File: src/rtl/level_unpacker_x4.sv
// level_unpacker_x4: buffers packed level words and unpacks them into four sign-extended lanes.
// Optional statistics outputs (stat_beats, stat_stalls) are enabled by defining LVLPK_STATS_EN.
module level_unpacker_x4 #(
  parameter int unsigned LEVEL_W    = 8,
  parameter int unsigned FIFO_DEPTH = 4,
  parameter int unsigned DEQ_LAT    = 1,
  parameter int unsigned TILE_WORDS = 16
) (
  input  logic        clk,
  input  logic        rst,
  input  logic [31:0] in_data,
  input  logic [7:0]  in_weight_mask,
  input  logic        in_valid,
  output logic        in_ready,
  input  logic        out_ready,
  output logic        out_valid,
  output logic [31:0] level1,
  output logic [31:0] level2,
  output logic [31:0] level3,
  output logic [31:0] level4,
  output logic        is_weight1,
  output logic        is_weight2,
  output logic        is_weight3,
  output logic        is_weight4,
  output logic        out_tile_last,
  output logic        deq_valid,
  output logic        deq_tile_last
`ifdef LVLPK_STATS_EN
  ,
  output logic [31:0] stat_beats,
  output logic [31:0] stat_stalls
`endif
);

  localparam int unsigned PW = $clog2(FIFO_DEPTH);
  localparam int unsigned CW = PW + 1;
  localparam int unsigned TW = $clog2(TILE_WORDS + 1);
  localparam logic [CW-1:0] FULL_COUNT = CW'(FIFO_DEPTH);
  localparam logic [TW-1:0] TILE_MAX   = TW'(TILE_WORDS - 1);

  typedef enum logic [1:0] {
    S_EMPTY,
    S_FIRST,
    S_LAST
  } state_t;

  state_t          state;
  logic [31:0]     fifo_data [FIFO_DEPTH];
  logic [7:0]      fifo_mask [FIFO_DEPTH];
  logic [PW-1:0]   wr_ptr;
  logic [PW-1:0]   rd_ptr;
  logic [CW-1:0]   count;
  logic [CW-1:0]   count_next;
  logic            push;
  logic            pop;
  logic            accept;
  logic [31:0]     head_data;
  logic [7:0]      head_mask;

  logic [31:0]     lvl [4];
  logic [3:0]      flag;
  logic [31:0]     hold_data;
  logic [3:0]      hold_mask;
  logic            hold_last;
  logic [TW-1:0]   word_idx;

  logic [DEQ_LAT-1:0] dv;
  logic [DEQ_LAT-1:0] dl;

  function automatic logic [31:0] lane(input logic [31:0] word, input logic [2:0] slot);
    logic [4:0]         base;
    logic [LEVEL_W-1:0] v;
    base = 5'(slot * LEVEL_W);
    v    = word[base +: LEVEL_W];
    return {{(32 - LEVEL_W){v[LEVEL_W-1]}}, v};
  endfunction

  always_comb begin
    push       = in_valid && in_ready;
    pop        = (count != '0) && ((state == S_EMPTY) || (state == S_LAST && out_ready));
    accept     = out_valid && out_ready;
    count_next = count + CW'(push) - CW'(pop);
    head_data  = fifo_data[rd_ptr];
    head_mask  = fifo_mask[rd_ptr];
  end

  always_ff @(posedge clk) begin
    if (push) begin
      fifo_data[wr_ptr] <= in_data;
      fifo_mask[wr_ptr] <= in_weight_mask;
    end
  end

  always_ff @(posedge clk) begin
    if (!rst) begin
      wr_ptr   <= '0;
      rd_ptr   <= '0;
      count    <= '0;
      in_ready <= 1'b0;
    end else begin
      if (push) wr_ptr <= wr_ptr + 1'b1;
      if (pop)  rd_ptr <= rd_ptr + 1'b1;
      count    <= count_next;
      in_ready <= (count_next != FULL_COUNT);
    end
  end

  // A pop while retiring the last beat reloads the output register in the same cycle,
  // which is what sustains one beat per cycle.
  always_ff @(posedge clk) begin
    if (!rst) begin
      state         <= S_EMPTY;
      out_valid     <= 1'b0;
      out_tile_last <= 1'b0;
      for (int unsigned k = 0; k < 4; k++) lvl[k] <= '0;
      flag          <= '0;
      hold_data     <= '0;
      hold_mask     <= '0;
      hold_last     <= 1'b0;
      word_idx      <= '0;
    end else if (pop) begin
      for (int unsigned k = 0; k < 4; k++) lvl[k] <= lane(head_data, 3'(k));
      flag      <= head_mask[3:0];
      hold_data <= head_data;
      hold_mask <= head_mask[7:4];
      out_valid <= 1'b1;
      word_idx  <= (word_idx == TILE_MAX) ? '0 : word_idx + 1'b1;
      if (LEVEL_W == 4) begin
        state         <= S_FIRST;
        out_tile_last <= 1'b0;
        hold_last     <= (word_idx == TILE_MAX);
      end else begin
        state         <= S_LAST;
        out_tile_last <= (word_idx == TILE_MAX);
      end
    end else if (state == S_FIRST && out_ready) begin
      for (int unsigned k = 0; k < 4; k++) lvl[k] <= lane(hold_data, 3'(k + 4));
      flag          <= hold_mask;
      out_tile_last <= hold_last;
      state         <= S_LAST;
    end else if (state == S_LAST && out_ready) begin
      state         <= S_EMPTY;
      out_valid     <= 1'b0;
      out_tile_last <= 1'b0;
    end
  end

  always_ff @(posedge clk) begin
    if (!rst) begin
      dv <= '0;
      dl <= '0;
    end else begin
      dv[0] <= accept;
      dl[0] <= accept && out_tile_last;
      for (int unsigned i = 1; i < DEQ_LAT; i++) begin
        dv[i] <= dv[i-1];
        dl[i] <= dl[i-1];
      end
    end
  end

  assign level1        = lvl[0];
  assign level2        = lvl[1];
  assign level3        = lvl[2];
  assign level4        = lvl[3];
  assign is_weight1    = flag[0];
  assign is_weight2    = flag[1];
  assign is_weight3    = flag[2];
  assign is_weight4    = flag[3];
  assign deq_valid     = dv[DEQ_LAT-1];
  assign deq_tile_last = dl[DEQ_LAT-1];

`ifdef LVLPK_STATS_EN
  always_ff @(posedge clk) begin
    if (!rst) begin
      stat_beats  <= '0;
      stat_stalls <= '0;
    end else begin
      if (accept)                  stat_beats  <= stat_beats + 1'b1;
      if (out_valid && !out_ready) stat_stalls <= stat_stalls + 1'b1;
    end
  end
`endif

endmodule

File: config.mk
export PLATFORM = asap7
export DESIGN_NAME = level_unpacker_x4
export DESIGN_NICKNAME = d
export VERILOG_FILES = /design/src/rtl/level_unpacker_x4.sv
export SDC_FILE = /design/constraint.sdc
export NUM_CORES = 1
export LEC_CHECK = 0
export BUFFER_PORTS_ARGS = -buffer_cell BUFx3_ASAP7_75t_R
export CORE_MARGIN = 1
export CORE_UTILIZATION = 61
export CORNER = WC
export CTS_CLUSTER_SIZE = 20
export DETAILED_ROUTE_END_ITERATION = 8
export PLACE_DENSITY_LB_ADDON = 0.15
export SETUP_SLACK_MARGIN = 2.0
export SYNTH_ARGS = -nofsm -noshare
export SYNTH_HDL_FRONTEND = slang
export SYNTH_SLANG_ARGS = --single-unit
export TNS_END_PERCENT = 50
File: constraint.sdc
# times in ps, capacitances in fF
create_clock -name clk -period 945 [get_ports clk]
set_clock_uncertainty 15 [all_clocks]
set_input_delay 189 -clock clk [delete_from_list [all_inputs] [get_ports clk]]
set_output_delay 189 -clock clk [all_outputs]
set_load 1 [all_outputs]
Word level (Yosys, flattened, before mapping)
Memory sizes are Yosys's and may differ from the RTL's. A register that Yosys moved wholly into a read port is not among the register bits.
Index checks and enable logic that the tools add are counted.
{"block": "classes", "add_sub_neg": 5, "eq_ne": 2, "mux": 18, "n_bitwise": 4, "reduce_logical": 11}
{"operator": "two-way mux 32 bit", "count": 4}
{"operator": "two-way mux 1 bit", "count": 9}
{"operator": "two-way mux 2 bit", "count": 4}
{"operator": "nonzero test 3 bit", "count": 2}
{"operator": "adder 5 x 1 -> 5 bit (second input constant)", "count": 1}
{"operator": "== test 5 x 4 -> 1 bit (second input constant)", "count": 1}
{"operator": "logical AND 1 bit", "count": 5}
{"operator": "two-way mux 5 bit", "count": 1}
{"operator": "adder 2 x 1 -> 2 bit (second input constant)", "count": 2}
{"operator": "OR 1 bit", "count": 4}
{"operator": "adder 3 x 1 -> 3 bit", "count": 1}
{"operator": "!= test 3 bit (second input constant)", "count": 1}
{"operator": "subtractor 3 x 1 -> 3 bit", "count": 1}
{"operator": "zero test 2 bit", "count": 1}
{"operator": "nonzero test 2 bit", "count": 1}
{"operator": "zero test 1 bit", "count": 1}
{"operator": "logical OR 1 bit", "count": 1}
{"block": "totals", "in_bits": 44, "mem_bits_rw": 288, "reg_bits": 18, "out_inout_bits": 137, "n_memories": 3}
{"name": "fifo_data", "depth": 4, "width": 32, "rd": 1, "rd_ports_with_merged_regs": 1, "wr": 1, "line_no": "48", "rtl": "logic [31:0] fifo_data [FIFO_DEPTH];"}
{"name": "lvl", "depth": 4, "width": 32, "rd": 4, "rd_ports_with_merged_regs": 0, "wr": 4, "line_no": "60", "rtl": "logic [31:0] lvl [4];"}
{"name": "fifo_mask", "depth": 4, "width": 8, "rd": 1, "rd_ports_with_merged_regs": 1, "wr": 1, "line_no": "49", "rtl": "logic [7:0] fifo_mask [FIFO_DEPTH];"}

Longest topological paths before layout
Gate-level depths: netlist (run 1).
{"block": "depth", "depth_word": 7, "depth_mapped": 9, "mapped_depth_nobuf": 8}

Worst setup path after synthesis (run 1)
OpenSTA, ideal clock, no wires.
{"block": "synth_timing", "kind": "in2reg", "start": "input out_ready", "end": "register in_ready", "arrival_time_ps": 507.6, "stages": 8, "path_slack_ps": 392.5, "cell_sequence": "NOR2x2 OA211x2 OA21x2 FAx1 XNOR2x2 XNOR2x2 AO21x1 NAND3x1"}
{"block": "synth_between", "elab_chain_cells": 5}
{"element": "from (decl)", "line_no": "15", "rtl": "input logic out_ready,"}
{"element": "logical AND 1 bit", "line_no": "80", "rtl": "pop = (count != '0) && ((state == S_EMPTY) || (state == S_LAST && out_ready));"}
{"element": "logical OR 1 bit", "line_no": "80"}
{"element": "logical AND 1 bit", "line_no": "80"}
{"element": "subtractor 3 x 1 -> 3 bit", "line_no": "82", "rtl": "count_next = count + CW'(push) - CW'(pop);"}
{"element": "!= test 3 bit", "line_no": "104", "rtl": "in_ready <= (count_next != FULL_COUNT);"}
{"element": "to (signal assigned)", "line_no": "104"}
{"element": "to (decl)", "line_no": "14", "rtl": "output logic in_ready,"}
Every way passes these cells.
A chain may end at the register's enable or synchronous reset.

==> flow_results.org, run 1 <==
** Floorplan
- # rows :: 54
- Area of the die :: 282 sq um
- In this run the horizontal extent of the chip is 16.8 um.
- The die is 16.8 um tall.
- For this configuration, the core starts out at a cell density of 0.620.
- In this run the count of I/O pins placed on the die edge is 181.
- The floorplan step defined a core boundary enclosing 215 sq um.

** Detailed routing
- Wire length on M4 :: 212 um
- Count of TritonRoute iterations in the first routing pass :: 3
- After detailed routing, the number of vias per cell comes to 6.82.
- In the routed design, unresolved DRC markers number 0.
- Detailed-routed wire length on M3 :: 997 um
- Antenna Nets Post-Route :: 0
- The detailed router put a total of 922 um of wire on M2.
- Via Count :: 8200
- Drt wl/cell :: 1.86 um
- In this run, the number of DRC markers left after iteration 0 of detailed routing was 177.
- Total Wirelength :: 2230 um

** Power and ir drop
- Sum of internal, switching and leakage power :: 1.06 mW
- Across the VDD grid, the largest voltage drop is 2.47 mV.
- Power per standard cell area :: 7440 nW/um^2
- Static Leak :: 1790 nW

** Critical path
- Data arrival time of the worst path :: 395 ps
- The worst setup path is launched from a flip-flop.
- Data on the critical path is required at its endpoint by 741 ps.
- Along the worst path, the maximum fanout reaches 26.
- Category of the most critical setup path :: reg2out
- The critical path contains buffers and inverters numbering 2 combined.
- Largest delay share family, worst path :: buffers and inverters
- Cell Chain, Critical Path :: INVx1 > BUFx3
- The largest individual stage delay along the critical path comes from the cell INVx1.
- Stage delay of the slowest cell on the critical path :: 121 ps
- Type of element capturing the critical path :: output port

** GRT
- Largest net degree at the start of global routing :: 73
- Leftover overflow at the end of global routing :: 0
- Number of global-route vias before repair :: 7562
- Across every metal layer, demand over resource in global routing totals 0.0956.
- Global-route wire length before repair :: 3530 um

** Yosys
- The number of different library cells used by synthesis comes to 28.
- Register bit count reported by yosys :: 199
- Dividing the synthesized area by the synthesized cell count gives 0.124 sq um.
- After synthesis the cells add up to 133 sq um.
- Warnings from Yosys :: 1
- Post-synthesis net count :: 1123
- Syn Inst Count :: 1078
- Of the synthesized area, sequential elements account for 0.435.

** Status
- Status :: finished clean

** STA
- The routed design could run at a clock period as short as 599 ps.
- Setup repair after global routing left no endpoint under its margin.
- The worst path meets setup with 346 ps of slack.
- Adding up every negative setup slack in the final design gives 0 ps.
- Number of max-slew violations in the final report :: 0
- The final number of hold-violating endpoints was 0.
- WHS :: 75.0 ps
- Dividing the final minimum period by the clock period gives 0.634.
- Setup violations remaining at the end of the flow were counted as 0.
- Headroom to the max-slew limit :: 0.163
- At the pin with the least slew margin, the transition time is 268 ps.
- For this run, the top clock speed supported by timing is 1670 MHz.

** Place
- Count of buffers inserted at the top-level ports :: 176
- After detailed placement, the design holds a cell count of 1171.
- Placer Congestion :: 0.540
- Sum of net half-perimeters after detailed placement :: 1380 um
- Post-DP Area :: 136 sq um
- OpenSTA, run right after detailed placement, puts the worst setup slack at 332 ps.

** CTS
- Clock H-tree levels :: 4
- Number of clock sinks :: 199
- In this run, post-CTS repair resized a total of 0 instances.
- Clock-pin slew was measured on the worst setup and hold paths at 28 ps.
- The number of setup buffers added after CTS is 0.
- Number of hold buffers added after cts :: 0
- TritonCTS clock tree :: built
- Clock buffer depth :: 2
- Clock latency at the later pin of the worst-skew pair :: 128 ps
- In this run, CTS created clock tree buffers numbering 17.
- Root buffer cell :: BUFx4

** Final layout
- Of the cells placed in the final design, the portion with a size suffix greater than 1 is 0.348.
- For this run, the share of the core covered by cells in the final layout is 0.661.
- Signed area change from the synthesized netlist to the final layout :: 6.55%
- In the final design database the tool counted 1127 nets.
- Non-Filler Instances :: 1203
- After filler insertion, the fill cell instance count of the layout stands at 1176.
- Post-route design area :: 142 sq um
- Antenna diode count :: 0

** Worst hold path
- Tightest Hold Check Type :: reg2reg

** Job
- Max Cap Violations :: 0
## layout make-up
cell class	count	area [sq um]	share of cell area
clock buffer	23	4.88	0.0344
clock inverter	9	1.49	0.0105
inverter	123	5.42	0.0382
multi-input combinational	557	52.9	0.372
sequential	199	58.1	0.409
tap	108	3.15	0.0222
timing repair buffer	184	16.2	0.114
## per-layer routing
layer,part of all wire,up-vias,global-route usage
M7,0,-,0
M6,0,0,0
M5,0.045,0,0.0353
M4,0.095,118,0.0295
M3,0.45,443,0.180
M2,0.41,4272,0.225
M1,-,3367,-
## report_power, final
| part | internal (mW) | total (mW) | switching (mW) |
|---|---|---|---|
| Sequential | 0.361 | 0.427 | 0.0647 |
| Combinational | 0.279 | 0.468 | 0.188 |
| Clock | 0.0892 | 0.162 | 0.0728 |
## worst min-delay path, cell delays in order, from the launching register on
cell and delay, ps:
DFFHQNx1 77, INVx1 14, AND3x1 22
## path summary, 6_finish.rpt
kind / from / end / slack [ps] / cells past startpoint
worst min register to register: word_idx[4] / word_idx[4] / 75 / 2
worst min-delay path: word_idx[4] / word_idx[4] / 75 / 2
worst max-delay path: lvl[1][30] / level2[29] / 346 / 2
worst max register to register: flip-flop / lvl[2][30] / 397 / 5
## sequential cells by signal (all words and copies together), names as in the netlist, 2 cells and up, named ones only
register   flops
word_idx       5
flag           4
count          3
fifo_mask     16
lvl           32
fifo_data    128
rd_ptr         2
wr_ptr         2
## kinds of logic after synthesis
| logic type | after synthesis | synth area share |
|---|---|---|
| buffers and inverters | 322 | 0.168 |
| and+or+nand+nor | 290 | 0.193 |
| AOI/OAI and AO/OA | 262 | 0.197 |
| DFF | 199 | 0.435 |
| xor gates and xnor gates | 4 | 0.00481 |
| adders and majority gates | 1 | 0.00153 |
## layout by cell type (no fill, tap or decap), drive strengths merged, types with 2 or more instances in the layout
cell / instances
BUF: 207
DFFHQN: 199
AO21: 147
INV: 129
NOR2: 113
OA211: 109
NAND2: 77
AND2: 42
OR3: 38
AND3: 10
AND4: 4
XNOR2: 4
CKINVDC: 3
OA21: 2
OAI21: 2
OR4: 2
OR2: 2
## synthesized netlist by cell type
library cell,count,area share
AOI211x1,1,0.0013
FAx1,1,0.0015
INVx2,1,0.00044
BUFx6f,22,0.024
BUFx2,156,0.085
AO21x1,147,0.096
OA211x2,109,0.095
OAI21x1,2,0.0017
OR2x6,1,0.0013
OR4x1,2,0.0015
AND4x1,4,0.0031
BUFx12f,3,0.0059
BUFx3,15,0.0098
NAND3x1,1,0.0012
AND3x1,10,0.0066
OR3x1,38,0.025
OA21x2,2,0.0015
OR2x2,1,0.00066
NAND2x1,77,0.051
INVx1,122,0.040
XNOR2x2,4,0.0048
BUFx4f,3,0.0026
AND2x2,42,0.028
OR5x1,1,0.00087
NOR2x1,112,0.073
AO32x1,1,0.00087
NOR2x2,1,0.0011
DFFHQNx1,199,0.44
Power figures use the tool's default switching activity.
==> inputs of run 2 (changes only) <==
--- a/config.mk
+++ b/config.mk
@@ -5,9 +5,10 @@
 export SDC_FILE = /design/constraint.sdc
 export NUM_CORES = 1
 export LEC_CHECK = 0
+export ABC_AREA = 1
 export BUFFER_PORTS_ARGS = -buffer_cell BUFx3_ASAP7_75t_R
 export CORE_MARGIN = 1
-export CORE_UTILIZATION = 61
+export CORE_UTILIZATION = 57
 export CORNER = WC
 export CTS_CLUSTER_SIZE = 20
 export DETAILED_ROUTE_END_ITERATION = 8
==> constraint.sdc (replaced) <==
# times in ps, capacitances in fF
create_clock -name clk -period 581 [get_ports clk]
set_clock_uncertainty 15 [all_clocks]
set_input_delay 116.2 -clock clk [delete_from_list [all_inputs] [get_ports clk]]
set_output_delay 116.2 -clock clk [all_outputs]
set_load 1 [all_outputs]
==> flow_results.org, run 2 <==
** Status
- Status :: finished clean

** Worst hold path
- Tightest Hold Check Type :: in2reg
- Hold Path Sink :: fifo_data[2][28]
- The worst hold path depth is 2 (unchanged).
- In this run the most critical hold path is launched from in_data[28].

** Final layout
- In the final layout, the registers with the most flip-flops are fifo_data x128, lvl x32, fifo_mask x16.
- Most common library cell in the layout ignoring fill and taps :: AO21x1
- Post-layout nets :: 1073 (-4.8%)
- The flip-flop count of the largest register, all copies and words added is 128 (unchanged).
- Antenna diode count :: 0 (unchanged)
- Signed area change from the synthesized netlist to the final layout :: 10.8%
- The count of placed standard cells in the final layout, fillers left out is 1151 (-4.3%).
- Fillers :: 1185 (+0.77%)
- The share of final-layout standard cells stronger than drive strength 1 was 0.343 (-0.00501).
- Register with the most flip-flops :: fifo_data
- The library cells used most frequently in the layout, excluding fill and tap cells, are AO21x1, DFFHQNx1, BUFx3.

** Critical path
- By startpoint and endpoint, the worst setup path is classified as reg2out.
- The slack of the worst reg-to-reg path was 106 ps (-290 ps).
- The maximum cell stage delay along the critical path came to 122 ps (about the same).
- Slowest stage cell on the critical path :: INVx1
- Traced cell by cell, the critical path runs through INVx1 > BUFx3.
- Data arrival time of the worst path :: 407 ps (+12 ps)
- Capture instance of the worst register-to-register path :: word_idx[0]
- The required time at the endpoint of the critical path came to 450 ps (-291 ps).
- Type of element capturing the critical path :: output port
- The number of cells on the worst reg-to-reg path came to 7 (+2).
- Count of buffering cells on the critical path with inverters included :: 2 (unchanged)
- Critical register-to-register path startpoint :: count[1]
- STA classifies the critical path startpoint as a flip-flop.
- Largest delay share family, worst path :: buffers and inverters
- The maximum fanout encountered on the critical timing path came to 25 (-3.8%).

** Yosys
- The combined area of all synthesized cells was 128 sq um (-4.2%).
- Library cell occupying the most area in the post-synthesis netlist :: DFFHQNx1
- By area the synthesized netlist is led by DFFHQNx1, AO21x1, NOR2x1, BUFx2, AND2x2.
- The mean instance size in the synthesized netlist is 0.132 sq um (+6.7%).
- Post-synthesis net count :: 1013 (-9.8%)
- The simple-gate share of the synthesized area was 0.175 (-0.0176).
- The post-synthesis share of cell area spent on xor and xnor gates is 0.00377 (-0.00104).
- Share of synthesized registers carrying an async set or reset :: 0 (unchanged)
- Syn Inst Count :: 968 (-10%)
- AO21x1 is the most common cell in the netlist.
- In the synthesized netlist, the cells that appear most often are AO21x1, DFFHQNx1, NOR2x1.
- Most used DFF post-synth :: DFFHQNx1
- The post-synthesis compound-gate area fraction came to 0.244 (+0.0464).
- The distinct cell type count of the synthesized netlist is 27 (-3.6%).
- The total of flip-flops plus latches after synthesis is 199 (unchanged).
- The number of synthesis warnings was 1 (unchanged).
- Main combinational cell family by area after synthesis :: compound AO/OA/AOI/OAI gates
- Area share of fa/ha/maj cells after synthesis :: 0.00160 (+0.0000673)
- Top-area cell type share of the netlist area :: 0.454 (+0.0191)
- The proportion of synthesized chip area in sequential cells was 0.454 (+0.0191).

** STA
- Setup violations, final :: 0 (unchanged)
- Headroom to the max-slew limit :: 0.236 (+0.0732)
- Unrepaired setup endpoints after global routing :: false
- Setup slack of the critical path after layout :: 43.1 ps (-303 ps)
- Setup total negative slack :: 0 ps (unchanged)
- Share of the clock period used by the worst path after layout :: 0.926
- The max-slew violation count came to 0 (unchanged).
- Final hold violation count :: 0 (unchanged)
- The post-route worst hold slack is 7.92 ps (-67.1 ps).
- The transition at the pin with the smallest max-transition slack came to 244 ps (-23.4 ps).
- Static timing analysis puts the maximum clock frequency at 1860 MHz.
- The smallest clock period supported by the final layout is computed as 538 ps.

** GRT
- The all-layer global routing usage is 0.0949 (-0.000681).
- The pin count of the biggest net entering global routing is 65 (-11%).
- The first-pass GRT wire length was 3550 um (+0.54%).
- Number of global-route vias before repair :: 7467 (-1.3%)
- The total congestion overflow after global routing came to 0 (unchanged).

** Place
- Count of buffers inserted at the top-level ports :: 176 (unchanged)
- The setup slack at placement was 65.1 ps (-267 ps).
- # placed instances :: 1117 (-4.6%)
- The half-perimeter wire length after detailed placement is 1450 um (+4.4%).
- Placer Congestion :: 0.534 (-1.1%)

** Detailed routing
- The count of vias placed by the detailed router came to 7899 (-3.7%).
- DR vias/cell :: 6.86 (+0.68%)
- Count of TritonRoute iterations in the first routing pass :: 4 (+1)
- Antenna Nets Post-Route :: 0 (unchanged)
- Drt wl/cell :: 1.95 um (+4.9%)
- The sum of routed wire length over all layers came to 2240 um (+0.36%).
- # DRC :: 0 (unchanged)
- Count of routing violations after the opening detailed-route iteration :: 154 (-13%)

** Power and ir drop
- The internal power summed over all cells is 1.16 mW (+60%).
- The leakage power of the design came to 1830 nW (+2.4%).
- Power per standard cell area :: 11800 nW/um^2 (+59%)
- Clk pwr share :: 0.159 (+0.006)
- The combinational cell fraction of total power came to 0.423 (-0.020).
- The net switching share of the total power came to 0.302 (-0.00555).
- The switching power came to 0.505 mW (+55%).
- Fraction of power consumed by sequential logic :: 0.418 (+0.014)
- The worst IR drop on VDD came to 3.79 mV (+54%).

** CTS
- The hold buffer count at cts is 1 (+1).
- The number of clock sinks is 199 (unchanged).
- TritonCTS built the clock tree.
- The total setup buffers inserted after CTS came to 0 (unchanged).
- The quantity of gates resized following cts was 0 (unchanged).
- The clock insertion delay at the later pin of the skew report was 126 ps (-2 ps).
- Root buffer cell :: BUFx4
- The number of clock buffers inserted by TritonCTS came to 17 (unchanged).
- Clock-pin slew on the worst setup and hold paths :: 26 ps (about the same)
- Clock buffer depth :: 2 (unchanged)
- Clock H-tree levels :: 4 (unchanged)

** Floorplan
- # rows :: 55 (+1.9%)
- The core area is 221 sq um (+3.0%).
- The width of the die came to 17.0 um (+1.1%).
- Vert. Die Dim :: 17.0 um (+1.1%)
- The area enclosed by the die boundary came to 288 sq um (+2.2%).
- Initial Util :: 0.577 (-0.0433)
- The number of primary I/O pins is 181 (unchanged).

** Job
- The max-capacitance violation count was 0 (unchanged).
run 2: changes by cell type in the layout (fill, tap and decap cells not counted), moves of 34 or more:
| cell | delta |
|---|---|
| OA211x2 | -109 |
| AO21x1 | +73 |
| NAND2x1 | -73 |
| INVx1 | -70 |
| NOR2x1 | +38 |
| OA22x2 | +36 |
| OAI22x1 | +36 |
| OR3x1 | -34 |
run 2: worst max-delay path by stage:
stage | start | to | slack (ps) | cells after the start
2_1_floorplan | out_ready | in_ready | 99 | 8
3_3_place_gp | out_ready | word_idx[0] | 69 | 9
3_5_place_dp | out_ready | word_idx[0] | 65 | 9
4_1_cts | lvl[0][30] | level1[18] | 38 | 2
5_1_grt | lvl[2][30] | level3[26] | 16 | 2
6_report | lvl[2][30] | level3[16] | 43 | 2
run 2: worst reg2reg max path: stages, from the launching register on:
cell and delay (ps):
DFFHQNx1 104, NAND2x1 39, OAI21x1 27, BUFx3 54, NAND2x2 74, BUFx3 81
NOR2x1 30, AO21x2 41
run 2: power groups by stage:
stage	logic, mW	registers, mW	clock network, mW
floorplan	0.618	0.698	0
global route	0.744	0.708	0.279
global placement	0.702	0.711	0
CTS	0.711	0.699	0.268
detailed placement	0.708	0.710	0
finish	0.707	0.699	0.267
run 2: cell families after synthesis:
logic type,count (synthesis)
AND/OR/NAND/NOR,251
AO/OA/AOI/OAI,304
flip-flops,199
adder cells (fa/ha/maj),1
buffers and inverters,210
XOR/XNOR,3
run 2: layer usage:
| layer | global-route usage | wire (um) |
|---|---|---|
| M7 | 0 | 0 |
| M5 | 0.0289 | 80 |
| M2 | 0.226 | 933 |
| M6 | 0 | 0 |
| M3 | 0.178 | 1010 |
| M4 | 0.0348 | 221 |
run 2: final cells by class:
cell class / instances / area (sq um) / share of cell area
Sequential cell: 199 / 58.1 / 0.411
Clock buffer: 26 / 5.32 / 0.0376
Inverter: 55 / 2.54 / 0.0179
Clock inverter: 6 / 0.539 / 0.00381
Timing Repair Buffer: 196 / 17.6 / 0.124
Multi-Input combinational cell: 559 / 54.2 / 0.383
Tap cell: 110 / 3.21 / 0.0227
run 2: metrics by stage:
stage | util | area (sq um) | total power, mW
finish | 0.639 | 141 | 1.67
floorplan | - | 128 | 1.32
global placement | 0.612 | 135 | 1.41
CTS | 0.639 | 141 | 1.68
detailed placement | 0.612 | 135 | 1.42
global route | 0.639 | 141 | 1.73
==> inputs of run 3 (changes only) <==
--- a/config.mk
+++ b/config.mk
@@ -7,11 +7,13 @@
 export LEC_CHECK = 0
 export ABC_AREA = 1
 export BUFFER_PORTS_ARGS = -buffer_cell BUFx3_ASAP7_75t_R
+export CORE_ASPECT_RATIO = 1.5
 export CORE_MARGIN = 1
 export CORE_UTILIZATION = 57
 export CORNER = WC
 export CTS_CLUSTER_SIZE = 20
 export DETAILED_ROUTE_END_ITERATION = 8
+export GPL_TIMING_DRIVEN = 0
 export PLACE_DENSITY_LB_ADDON = 0.15
 export SETUP_SLACK_MARGIN = 2.0
 export SYNTH_ARGS = -nofsm -noshare
==> flow_results.org, run 3 (synthesis results as in run 2) <==
** Worst hold path
- The path class of the tightest hold or removal check is in2reg.
- The worst hold path depth was 2 (unchanged).

** Detailed routing
- The average vias per placed instance is 6.62 (-3.5%).
- The number of nets with antenna violations after routing is 0 (unchanged).
- The sum of routed wire length over all layers came to 2710 um (+21%).
- Via Count :: 8811 (+12%)
- Wire length on M2 :: 909 um (-2.6%)
- The first-pass iteration count of the detailed router is 3 (-1).
- Count of routing violations after the opening detailed-route iteration :: 235 (+53%)
- Wire length on M4 :: 222 um (+0.45%)
- The routed length per instance was 2.04 um (+4.9%).
- # DRC :: 0 (unchanged)
- Detailed-routed wire length on M3 :: 1450 um (+44%)

** GRT
- Largest net degree at the start of global routing :: 26 (-60%)
- Number of global-route vias before repair :: 8261 (+11%)
- M3 demand-to-capacity share in global routing :: 0.258 (+0.0801)
- M4 Track Usage GR :: 0.0311 (-0.00373)
- Global-route wire length before repair :: 4160 um (+17%)
- The all-layer global routing usage was 0.116 (+0.0208).
- Leftover overflow at the end of global routing :: 0 (unchanged)
- M2 layer usage reported by global route :: 0.233 (+0.00704)
- Peak-usage layer in the global routing report :: M3

** Final layout
- Antenna diode count :: 0 (unchanged)
- The total area of multi-input combinational cells came to 54.2 sq um (unchanged).
- Fillers :: 1201 (+1.4%)
- Signed area change from the synthesized netlist to the final layout :: 21.4%
- Post-layout nets :: 1229 (+15%)
- Proportion of layout cells with a drive suffix above 1 :: 0.426 (+0.0835)
- The library cells used most frequently in the layout, excluding fill and tap cells, are AO21x1, DFFHQNx1, BUFx3.
- More flip-flops sit in one register than any other, and that register is fifo_data.
- Registers with the most flip-flops :: fifo_data x128, lvl x32, fifo_mask x16
- Post-route design area :: 155 sq um (+9.6%)
- Flip-flop count of the largest register, all copies and words added :: 128 (unchanged)
- The library cell used most frequently in the layout, excluding fill and tap cells, is AO21x1.
- The register area came to 58.0 sq um (about the same).

** STA
- The transition at the pin with the smallest max-transition slack came to 215 ps (-29.8 ps).
- Share of the clock period used by the worst path after layout :: 0.941 (+0.0149)
- The final number of hold-violating endpoints was 0 (unchanged).
- Setup total negative slack :: 0 ps (unchanged)
- Min Clock Period, post-route :: 547 ps (+8.63 ps)
- Achievable frequency :: 1830 MHz (-1.6%)
- Setup repair after global routing left no endpoint under its margin.
- Number of max-slew violations in the final report :: 0 (unchanged)
- Setup slack of the critical path after layout :: 34.5 ps (-8.63 ps)
- Setup violations, final :: 0 (unchanged)
- Headroom to the max-slew limit :: 0.329 (+0.0932)

** Floorplan
- The area enclosed by the die boundary came to 289 sq um (+0.42%).
- Number of top-level pins :: 181 (unchanged)
- The core area came to 220 sq um (-0.69%).
- Vert. Die Dim :: 20.3 um (+20%)
- The standard-cell row count was 67 (+22%).
- Initial Util :: 0.581 (+0.00402)
- Die span in x :: 14.2 um (-16%)

** Critical path
- The number of buffer and inverter instances along the worst setup path is 3 (+1).
- The required time at the endpoint of the critical path is 450 ps (about the same).
- Stage delay of the slowest cell on the critical path :: 109 ps (-13 ps)
- On the critical path the largest part of the delay comes from buffers and inverters.
- Type of element capturing the critical path :: output port
- Nature of the critical path startpoint :: flip-flop
- The number of logic stages on the critical path including buffering came to 3 (+1).
- The critical path in this run is classified as reg2out.
- Walking the worst path, the cells encountered are INVx1 > BUFx2 > BUFx3.
- Slowest stage cell on the critical path :: INVx1
- The maximum fanout encountered on the critical timing path was 25 (unchanged).
- The signal arrival time at the worst endpoint came to 415 ps (+9 ps).
- Length in cells of the worst reg-to-reg path :: 8 (+1)

** Place
- The half-perimeter wire length after detailed placement came to 1970 um (+36%).
- The count of buffers from port buffering was 175 (-0.57%).
- The setup slack at placement was 47.3 ps (-17.9 ps).
- The global placer's final weighted congestion is 0.568 (+6.4%).
- Post-DP Area :: 147 sq um (+8.5%)

** Power and ir drop
- The leakage power of the design came to 2110 nW (+15%).
- Power per standard cell area :: 11400 nW/um^2 (-3.5%)
- Maximum resistive drop on vdd :: 2.82 mV (-26%)

** CTS
- The clock insertion delay at the later pin of the skew report came to 128 ps (+2 ps).
- Clock buffer depth :: 2 (unchanged)
- The number of clock sinks is 199 (unchanged).
- The number of clock buffers inserted by TritonCTS came to 17 (unchanged).
- TritonCTS built the clock tree.
- CTS placed an instance of BUFx4 at the clock tree root.
- The total setup buffers inserted after CTS came to 0 (unchanged).
- The clock edge transition at the registers on the reported setup and hold paths was 27 ps (about the same).
- The CTS H-tree depth came to 4 (unchanged).

** Status
- The run finished with clean final reports.

** Job
- Max Cap Violations :: 0 (unchanged)
run 3: stage by stage:
step,util,hold WS (ps),cells,power (mW)
global route,0.705,0.0850,1330,1.82
global placement,0.668,61.3,1277,1.49
floorplan,-,59.4,968,1.32
finish,0.705,7.60,1330,1.77
CTS,0.698,3.61,1309,1.77
detailed placement,0.668,61.7,1277,1.49
run 3: report_power, final:
group / internal [mW] / switching (mW)
sequential: 0.597 / 0.101
combinational: 0.460 / 0.325
clock: 0.165 / 0.119
total: 1.22 / 0.545
run 3: final cells by class:
type,instances,share of cell area
plain buffers,155,0.0838
clock buffers,24,0.0355
clock inverters,7,0.00630
inverters,55,0.0163
multi-input cells,559,0.349
flip-flops and latches,199,0.374
well taps,134,0.0252
repair buffers,197,0.109
run 3: what timing repair did:
item / 4_1_cts / 5_1_grt
endpoints found under the hold margin: 1 / 44
endpoints found under the setup margin: 0 / 22
hold buffers: 1 / 21
resized for setup: 0 / 2
run 3: path summary, 6_finish.rpt:
check / from / endpoint / slack [ps]
worst min-delay path: in_data[1] / fifo_data[1][1] / 8
worst max-delay path: lvl[1][30] / level2[12] / 34
worst max register to register: out_valid / in_ready / 87
worst min register to register: lvl[0][2] / lvl[0][2] / 61
run 3: layer usage:
layer,vias to the layer above,part of all wire
M6,0,0
M7,-,0
M2,4650,0.33
M3,497,0.53
M1,3527,-
M5,0,0.049
M4,137,0.082
